--- src/rtl/rot_pkg.sv ---
// rot_pkg: shared widths, types and reference rotate for the rotator slice
package rot_pkg;
    localparam int DATA_W = 32;
    localparam int AMT_W  = 5;
    typedef logic [DATA_W-1:0] data_t;
    typedef logic [AMT_W-1:0]  amt_t;
    function automatic data_t rotl(input data_t a, input amt_t n);
        return (a << n) | (a >> (DATA_W - int'(n)));
    endfunction
endpackage

--- src/rtl/rot32_core.sv ---
// rot32_core: combinational 32-bit rotate-left as a 5-stage log shifter
module rot32_core
    import rot_pkg::*;
(
    input  data_t a,
    input  amt_t  amt,
    output data_t o
);
    data_t s [AMT_W+1];
    assign s[0] = a;
    for (genvar k = 0; k < AMT_W; k++) begin : g_stage
        localparam int SH = 1 << k;
        assign s[k+1] = amt[k] ? {s[k][DATA_W-1-SH:0], s[k][DATA_W-1:DATA_W-SH]} : s[k];
    end
    assign o = s[AMT_W];
endmodule

--- src/rtl/rot_arbiter.sv ---
// rot_arbiter: round-robin arbiter sharing one registered 32-bit rotator
module rot_arbiter
    import rot_pkg::*;
#(
    parameter  int NUM_REQ = 4,
    localparam int ID_W    = $clog2(NUM_REQ)
) (
    input  logic                      clk,
    input  logic                      rst_n,
    input  logic [NUM_REQ-1:0]        req_valid,
    output logic [NUM_REQ-1:0]        req_ready,
    input  logic [NUM_REQ*DATA_W-1:0] req_data,
    input  logic [NUM_REQ*AMT_W-1:0]  req_amt,
    output logic                      rsp_valid,
    input  logic                      rsp_ready,
    output logic [DATA_W-1:0]         rsp_data,
    output logic [ID_W-1:0]           rsp_id
);
    logic [ID_W-1:0] rr_ptr, gnt, idx;
    logic            hit, fire;
    data_t           d_arr [NUM_REQ];
    amt_t            a_arr [NUM_REQ];
    data_t           rot;
    for (genvar g = 0; g < NUM_REQ; g++) begin : g_unpack
        assign d_arr[g] = req_data[g*DATA_W +: DATA_W];
        assign a_arr[g] = req_amt[g*AMT_W +: AMT_W];
    end
    // First valid requester at or after rr_ptr, wrapping
    always_comb begin
        gnt = '0;
        hit = 1'b0;
        idx = '0;
        for (int i = 0; i < NUM_REQ; i++) begin
            idx = ID_W'((int'(rr_ptr) + i) % NUM_REQ);
            if (!hit && req_valid[idx]) begin
                hit = 1'b1;
                gnt = idx;
            end
        end
    end
    assign fire      = hit && (!rsp_valid || rsp_ready);
    assign req_ready = (fire && rst_n) ? {{(NUM_REQ-1){1'b0}}, 1'b1} << gnt : '0;
    rot32_core u_rot (.a(d_arr[gnt]), .amt(a_arr[gnt]), .o(rot));
    always_ff @(posedge clk or negedge rst_n) begin
        if (!rst_n) begin
            rsp_valid <= 1'b0;
            rsp_data  <= '0;
            rsp_id    <= '0;
            rr_ptr    <= '0;
        end else if (fire) begin
            rsp_valid <= 1'b1;
            rsp_data  <= rot;
            rsp_id    <= gnt;
            rr_ptr    <= (gnt == ID_W'(NUM_REQ-1)) ? '0 : gnt + 1'b1;
        end else if (rsp_ready) begin
            rsp_valid <= 1'b0;
        end
    end
endmodule

--- config.mk ---
export PLATFORM = asap7
export DESIGN_NAME = rot_arbiter
export DESIGN_NICKNAME = d
export VERILOG_FILES = /design/src/rtl/rot_pkg.sv /design/src/rtl/rot32_core.sv /design/src/rtl/rot_arbiter.sv
export SDC_FILE = /design/constraint.sdc
export NUM_CORES = 1
export LEC_CHECK = 0
export BUFFER_PORTS_ARGS = -buffer_cell BUFx2_ASAP7_75t_R
export CAP_MARGIN = 20
export CORE_ASPECT_RATIO = 0.75
export CORE_UTILIZATION = 49
export CORNER = WC
export CTS_CLUSTER_SIZE = 14
export DETAILED_ROUTE_END_ITERATION = 7
export PLACE_DENSITY = 0.78
export SLEW_MARGIN = 10
export SYNTH_ARGS = -nofsm -noshare
export SYNTH_HDL_FRONTEND = slang
export SYNTH_SLANG_ARGS = --single-unit
--- constraint.sdc ---
# times in ps, capacitances in fF
create_clock -name clk -period 640 [get_ports clk]
set_input_delay 128 -clock clk [delete_from_list [all_inputs] [get_ports clk]]
set_output_delay 128 -clock clk [all_outputs]
set_load 5 [all_outputs]
Yosys cells after proc, flatten, opt, wreduce, memory -nomap -nowiden --
Cells that the tools add are included.
Word-level totals: register bits after elaboration 37, output and inout port bits 39, bits of input ports 155
Cells by class: reductions and logical operators 11, multiplexer cells 31, eq/ne operators 1, order comparisons 5, $add $sub $neg 4, bitwise operators 1, shift operators 1
Operators with widths (count):
- $mux 32 | 7
- $bmux 32 s2 | 1
- $lt 2x3->1 const B | 4
- $bmux 5 s2 | 1
- $mux 1 | 10
- $mux 2 | 5
- $mux 5 | 2
- $bmux 1 s2 | 4
- $logic_and 1x1->1 | 5
- $add 2x1->2 const B | 2
- $add 2x2->2 const B | 2
- $logic_not 1->1 | 4
- $mux 4 | 1
- $shl 1x2->4 const A | 1
- $ge 3x3->1 const B | 1
- $not 2->3 | 1
- $eq 2x2->1 const B | 1
- $reduce_bool 2->1 | 1
- $logic_or 1x1->1 | 1

Logic depth before layout (Yosys ltp) --
Gate-level depths: netlist (run 1).
depth after elaboration 21, depth in mapped cells 13, mapped depth without buffers 10

Hierarchy --
From an unflattened synthesis (run 1), not the netlist that was laid out.
Unflattened totals: cell total of the unflattened synthesis 747, area, all modules 96.345 µm²
By module, submodules not included:
- rot_arbiter | times used 1, area an instance 55.098 µm², cells each 395
- rot32_core | times used 1, area an instance 41.247 µm², cells each 352

Worst setup path before layout (run 1) --
No wires, ideal clock.
path type in2reg, start input req_valid[1], end register rsp_data[14], setup slack -70.6 ps, stages 12, arrival time 674.8 ps, path buffers 2, path through OAI21x1 -> AO221x2 -> BUFx6f -> OA211x2 -> AO211x2 -> BUFx6f -> AO221x1 -> OA211x2 -> OR4x1 -> NAND2x1 -> OA21x2 -> OA222x2
On the way: word-level cells in the longest chain between the ends 21
Ends and longest elaborated chain:
- start: declaration | line rot_arbiter.sv:10 | input logic [NUM_REQ-1:0] req_valid,
- $bmux 1 s2 | line rot_arbiter.sv:35 | if (!hit && req_valid[idx]) begin
- $mux 1 (implied by the code) | line rot_arbiter.sv:35
- $mux 1 | line rot_arbiter.sv:35
- $logic_not 1->1 | line rot_arbiter.sv:35
- $logic_and 1x1->1 | line rot_arbiter.sv:35
- $mux 1 | line rot_arbiter.sv:35
- $logic_not 1->1 | line rot_arbiter.sv:35
- $logic_and 1x1->1 | line rot_arbiter.sv:35
- $mux 1 | line rot_arbiter.sv:35
- $logic_not 1->1 | line rot_arbiter.sv:35
- $logic_and 1x1->1 | line rot_arbiter.sv:35
- $mux 2 | line rot_arbiter.sv:35
- $not 2->3 (implied by the code) | line rot_arbiter.sv:43 | rot32_core u_rot (.a(d_arr[gnt]), .amt(a_arr[gnt]), .o(rot));
- $bmux 32 s2 or $bmux 5 s2 (tied branches) | line rot_arbiter.sv:43
- $mux 32 (implied by the code) or $mux 5 (tied branches) (2 in a row) | line rot_arbiter.sv:43
- $mux 32 (5 in a row) | line rot32_core.sv:13 | assign s[k+1] = amt[k] ? {s[k][DATA_W-1-SH:0], s[k][DATA_W-1:DATA_W-SH]} : s[k];
- end signal: assignment | line rot_arbiter.sv:52 | rsp_data <= rot;
- end: declaration | line rot_arbiter.sv:16 | output logic [DATA_W-1:0] rsp_data,
Parallel ways exist; a longest one is shown, timed or not. The select of a mux whose other input is x is not followed. A chain may end at the register's enable or synchronous reset.

Final worst setup path (run 1) --
start register rr_ptr[1], end register rsp_data[14]
On the way: word-level cells in the longest chain between the ends 21
Ends and longest elaborated chain:
- start: declaration | line rot_arbiter.sv:19 | logic [ID_W-1:0] rr_ptr, gnt, idx;
- start signal: assignment | line rot_arbiter.sv:54 | rr_ptr <= (gnt == ID_W'(NUM_REQ-1)) ? '0 : gnt + 1'b1;
- parallel branches: the longest is 21 deep, another holds $add 2x1->2
Several ways; the timed one is not identified. The select of a mux whose other input is x is not followed.

==> impl_metrics.toml, run 1 <==
[finish]
fill_cells = 853
final_cell_mix = "255 x BUFx2, 97 x OA211x2, 55 x NAND2x1"
seq_area_sq_um = 14.03
final_common_cell = "BUFx2"
utilization_pct = 66.70
final_layout_size_suffix_gt1_share_pct = 60.63
multi_input_area_sq_um = 62.17
syn2layout_area_growth_pct = 33.34
antennaDiodeCount = 0
nets = 1104

[clock_network]
postCtsHoldBufs = 0
cts-root-buf = "BUFx4"
clk_pin_slew_ps = 35
cts_htree_levels = 2
clockBufferDepth = 2
cts_buffers = 5
tritoncts = "done"
clk_latency_ps = 82
clock_sinks = 37

[worst_setup_path]
required_ps = 697
worstPathMaxFanout = 20
crit_path_end_kind = "flip-flop"
rrSetupSlack_ps = -69
timing.rr.start = "rr_ptr[1]"
reg2regPathDepth = 13
worstPathArrival_ps = 766
r2r_end = "rsp_data[14]"
crit_type = "reg2reg"
startpoint_type = "flip-flop"

[drt]
routedLengthm2_um = 872
drtAntennaViolNets = 0
vias_per_cell = 8.373
dr_wl_m3_um = 1105
drc_errors = 0
route.m4.wl_um = 482
vias = 8641
wl_per_cell_um = 2.516
drt_pre_antenna_iters = 4
drt_first_iter_violations = 331
wl_um = 2597

[grt]
m4_usage_pct = 6.064
grt_pass1_vias = 7553
grt_use_total_pct = 13.30
grt_pass1_wl_um = 3898
globalRouteOverflowTotal = 0
grtUsagem3_pct = 23.26
grt_max_degree = 40
grt.m2_usage_pct = 32.68
grt-busiest-layer = "M2"

[outcome]
outcome = "finished with violations"
failed_checks = "negative setup slack"

[synthesis]
synth_simple_gate_area_share_pct = 11.26
async_reset_ff_share_pct = 100.0
synth_top_flop_cell = "DFFASRHQNx1"
yosys.area_share.adder_pct = 0
synth_comb_area_leader = "compound AO/OA/AOI/OAI gates"
seq_area_frac_synth_pct = 16.87
syn-instance-count = 651
syn_area_sq_um = 83.12
synth_xor_xnor_area_share_pct = 0.1929
synth_seq_cells = 37
yosys_warnings = 1
syn_area_per_cell_sq_um = 0.1277
synth_cell_types = 32
synth_compound_area_share_pct = 62.34

[power_and_ir_drop]
peakVddDrop_mv = 4.201
p_per_area_nw_per_um2 = 10690
p_leak_nw = 1166

[placement]
port_buffers = 193
gp_congestion = 0.6117
hpwl_um = 2042
pre_cts_ws_ps = -148.7

[timing]
fin_skew_ps = 5.060
period_share_pct = 110.8
fmax_mhz = 1411
final-setup-viol-count = 35
post-route-min-period_ps = 708.9
worst_pin_slew_ps = 150.8
slew_viol_final = 0
rsz0062_at_grt = "true"
setup_slack_ps = -68.86
relSlewSlack_pct = 52.87
hold_viol = 0

[floorplanning]
die_area_sq_um = 226.3
ioPinCount = 194
start_util_pct = 50.02
coreArea_sq_um = 166.2
rows = 41
die_h_um = 13.28
die_x_um = 17.04

[worst_hold_path]
min_path_type = "in2async"

[flow_run]
drv_cap = 0
## synthesized netlist by cell type, drive strengths merged, types with 5 or more instances
| cell | instances | area (sq um) |
|---|---|---|
| AND2 | 6 | 0.5249 |
| AND4 | 5 | 0.5103 |
| AO21 | 51 | 4.461 |
| AO211 | 10 | 2.333 |
| AO221 | 19 | 2.785 |
| AOI21 | 46 | 5.365 |
| AOI211 | 39 | 6.823 |
| AOI221 | 11 | 2.245 |
| BUF | 74 | 5.876 |
| DFFASRHQN | 37 | 14.03 |
| INV | 42 | 1.837 |
| NAND2 | 59 | 5.220 |
| NOR2 | 7 | 0.6124 |
| OA21 | 36 | 3.674 |
| OA211 | 96 | 11.20 |
| OA22 | 30 | 4.374 |
| OA222 | 32 | 5.599 |
| OAI21 | 17 | 1.983 |
| OR2 | 16 | 1.400 |
| OR4 | 9 | 0.9185 |
## critical path, cell delays in order (launching register included)
cell and delay [ps]:
DFFASRHQNx1 115, BUFx3 48, OR2x6 46, OAI21x1 30
BUFx6f 39, BUFx12f 34, BUFx6f 36, AOI21x1 17
AO221x1 60, OA211x2 60, OR4x1 72, NAND2x1 27
OA21x2 37, OA222x2 51
## registers in the layout (all words and copies together) (netlist names)
| signal | cells |
|---|---|
| rr_ptr | 2 |
| rsp_data | 32 |
| rsp_id | 2 |
| rsp_valid | 1 |
## metrics by stage
stage	setup TNS (ps)	cells	total power, W	hold slack [ps]	area (sq um)
6_report	-2020	1032	0.001185	53.54	110.8
3_5_place_dp	-4606	994	0.001068	110.4	105.2
5_1_grt	-2395	1032	0.001223	53.07	110.8
4_1_cts	-1677	1020	0.001146	54.33	109.1
2_1_floorplan	-2004	687	0.0008758	99.75	84.70
3_3_place_gp	-4330	994	0.001062	111.2	105.2
## final cells by class
cell class	count	share of cell area (%)
Sequential cell	37	12.65
Inverter	42	1.657
Multi-Input combinational cell	499	56.09
Clock buffer	7	0.8024
Tap cell	82	2.157
Tie cell	37	1.460
Timing Repair Buffer	327	25.09
Clock inverter	1	0.09208
## power by group
group / total [W] / switching [W] / internal [W]
clock network: 0.0000400 / 0.0000189 / 0.0000211
logic: 0.00104 / 0.000524 / 0.000517
registers: 0.000103 / 0.00000862 / 0.0000944
## timing repair
item,4_1_cts,5_1_grt
gates resized for setup,38,23
endpoints found under the hold margin,0,0
setup endpoints to repair,36,36
gates cloned,5,5
pin swaps,21,12
setup buffers,13,7
## how the worst max path moves through the flow
stage,depth (start not counted),slack [ps],to,startpoint
after global routing,13,-80,rsp_data[9],rr_ptr[1]
after floorplan,12,-68,rsp_data[1],req_valid[1]
final,13,-69,rsp_data[14],rr_ptr[1]
after detailed placement,13,-149,rsp_data[17],req_valid[1]
after global placement,13,-139,rsp_data[17],req_valid[3]
after CTS,11,-56,rsp_data[2],rr_ptr[1]
## routing by layer
| metal | share of wire [%] | up-vias |
|---|---|---|
| M1 | - | 3159 |
| M2 | 34 | 4441 |
| M3 | 43 | 902 |
| M4 | 19 | 139 |
| M5 | 5.2 | 0 |
| M6 | 0 | 0 |
| M7 | 0 | - |
## cells by family (layout without fill, tap and decap cells)
family	after synthesis	in the layout
compound gates	392	394
buf+inv	116	377
simple gates	104	104
flops	37	37
other cells	1	37
xor+xnor	1	1
Note: power is estimated with default switching activity, not from simulation.
==> run 2, diff against run 1 <==
--- a/config.mk
+++ b/config.mk
@@ -5,7 +5,7 @@
 export SDC_FILE = /design/constraint.sdc
 export NUM_CORES = 1
 export LEC_CHECK = 0
-export BUFFER_PORTS_ARGS = -buffer_cell BUFx2_ASAP7_75t_R
+export BUFFER_PORTS_ARGS = -buffer_cell BUFx4_ASAP7_75t_R
 export CAP_MARGIN = 20
 export CORE_ASPECT_RATIO = 0.75
 export CORE_UTILIZATION = 49
==> impl_metrics.toml, run 2 (same netlist as run 1, synthesis figures left out) <==
[floorplanning]
coreArea_sq_um = 166.2
rows = 41
ioPinCount = 194
die_area_sq_um = 226.3
die_h_um = 13.28
die_x_um = 17.04
start_util_pct = 50.02

[clock_network]
clock_sinks = 37
cts-root-buf = "BUFx4"
tritoncts = "done"
clk_pin_slew_ps = 36
cts_buffers = 5
clk_latency_ps = 82
cts_htree_levels = 2
clockBufferDepth = 2

[worst_setup_path]
crit_type = "reg2reg"
required_ps = 694
timing.rr.start = "rr_ptr[1]"
crit_path_start = "rr_ptr[1]"
startpoint_type = "flip-flop"
worstPathMaxFanout = 6
crit_path_end_kind = "flip-flop"
rrSetupSlack_ps = -95
worstPathArrival_ps = 789

[timing]
period_share_pct = 114.8
rsz0062_at_grt = "true"
final-setup-viol-count = 36
slew_viol_final = 0
post-route-min-period_ps = 734.8
fmax_mhz = 1361
worst_pin_slew_ps = 187.4
setup_slack_ps = -94.79
fin_skew_ps = 4.768
hold_viol = 0
relSlewSlack_pct = 41.45

[grt]
grt_max_degree = 35
globalRouteOverflowTotal = 0
grt_pass1_vias = 8300
grt_pass1_wl_um = 4280
grt_use_total_pct = 14.69

[finish]
antennaDiodeCount = 0
final_layout_size_suffix_gt1_share_pct = 61.40
syn2layout_area_growth_pct = 42.94
nets = 1123
largestRegisters = "rsp_data: 32 flops, rr_ptr: 2 flops, rsp_id: 2 flops"
final_common_cell = "BUFx4"
final_cells = 1051
largest_reg_flops = 32
largest_register = "rsp_data"
final_cell_mix = "196 x BUFx4, 97 x OA211x2, 69 x BUFx2"

[drt]
routedLengthm2_um = 914
drtAntennaViolNets = 0
dr_wl_m3_um = 1251
wl_um = 2853
vias = 9071
drt_pre_antenna_iters = 4
vias_per_cell = 8.631
drc_errors = 0
drt_first_iter_violations = 232
wl_per_cell_um = 2.715
route.m4.wl_um = 546

[power_and_ir_drop]
switching_share_pct = 46.13
pwr-share-comb_pct = 89.0
p_per_area_nw_per_um2 = 10380
peakVddDrop_mv = 4.260
p_clk_share_pct = 2.7
power.internal_w = 0.0006631
p_switching_w = 0.0005689
p_seq_share_pct = 8.3
p_leak_nw = 1342

[placement]
hpwl_um = 2145
gp_congestion = 0.6246
port_buffers = 193
place_inst = 990
pre_cts_ws_ps = -165.1

[outcome]
failed_checks = "negative setup slack"
outcome = "finished with violations"

[flow_run]
drv_cap = 0

[worst_hold_path]
min_path_type = "in2async"
-- run 2: changes by cell type in the layout (fill, tap and decap cells not counted), sizes merged --
cell   before  now
INV        43   45
BUF       334  346
AND2        6    7
AO211      10   13
AND4        5    6
-- run 2: area by class of cell --
cell class                      count  area, sq um
Clock buffer                        5       0.5103
Tie cell                           37        1.618
Inverter                           42        1.837
Tap cell                           82        2.391
Sequential cell                    37        14.03
Clock inverter                      3       0.2624
Fill cell                         775        47.37
Multi-Input combinational cell    504        62.91
Timing Repair Buffer              341        35.25
-- run 2: metal layers --
metal  global-route usage (%)  up-vias  share of wire, %
M7                          0        -                 0
M6                          0        0              0.14
M5                      3.893        4               4.7
M4                      7.326      142                19
M3                      26.17      942                44
M2                      35.28     4773                32
M1                          -     3210                 -
-- run 2: worst paths after layout --
path	to	depth (start not counted)
hold / removal	rsp_id[1]	1
setup reg to reg	rsp_data[9]	13
min in group clk	rsp_valid	3
max in group asynchronous	rsp_data[24]	2
hold reg to reg	rsp_data[27]	2
setup / recovery	rsp_data[9]	13
-- run 2: stage by stage --
stage,instance area (sq um),power (W),TNS (ps),utilization (%),hold slack [ps]
floorplan,84.70,0.0008758,-2004,-,99.75
global placement,110.6,0.001079,-4760,66.56,111.4
detailed placement,110.6,0.001092,-5178,66.56,111.1
CTS,118.0,0.001205,-2041,70.98,43.29
global route,118.8,0.001268,-3058,71.50,42.44
finish,118.8,0.001233,-2756,71.50,43.45
-- run 2: critical path, stage by stage, from the launching register on --
cell and delay (ps):
DFFASRHQNx1 111, OAI21x1 26, AO221x2 72, OAI21x1 37, BUFx6f 45, BUFx12f 25
AO211x2 53, BUFx6f 37, AOI22x1 33, OA211x2 71, OR4x1 77, NAND2x1 27
OA21x2 38, OA222x2 49
-- run 2: timing repair --
action                                  CTS  global route
pin swaps                                28            34
gates cloned                             12             1
resized for setup                        59             6
hold buffers                              0             0
setup buffers                            32             9
endpoints found under the setup margin   36            36
-- run 2: power by group through the flow --
stage	clock [W]	combinational, W	sequential [W]
floorplan	0	0.000772	0.000104
global placement	0	0.000974	0.000104
detailed placement	0	0.000987	0.000104
CTS	0.0000328	0.00107	0.000103
global route	0.0000345	0.00113	0.000104
finish	0.0000330	0.00110	0.000103
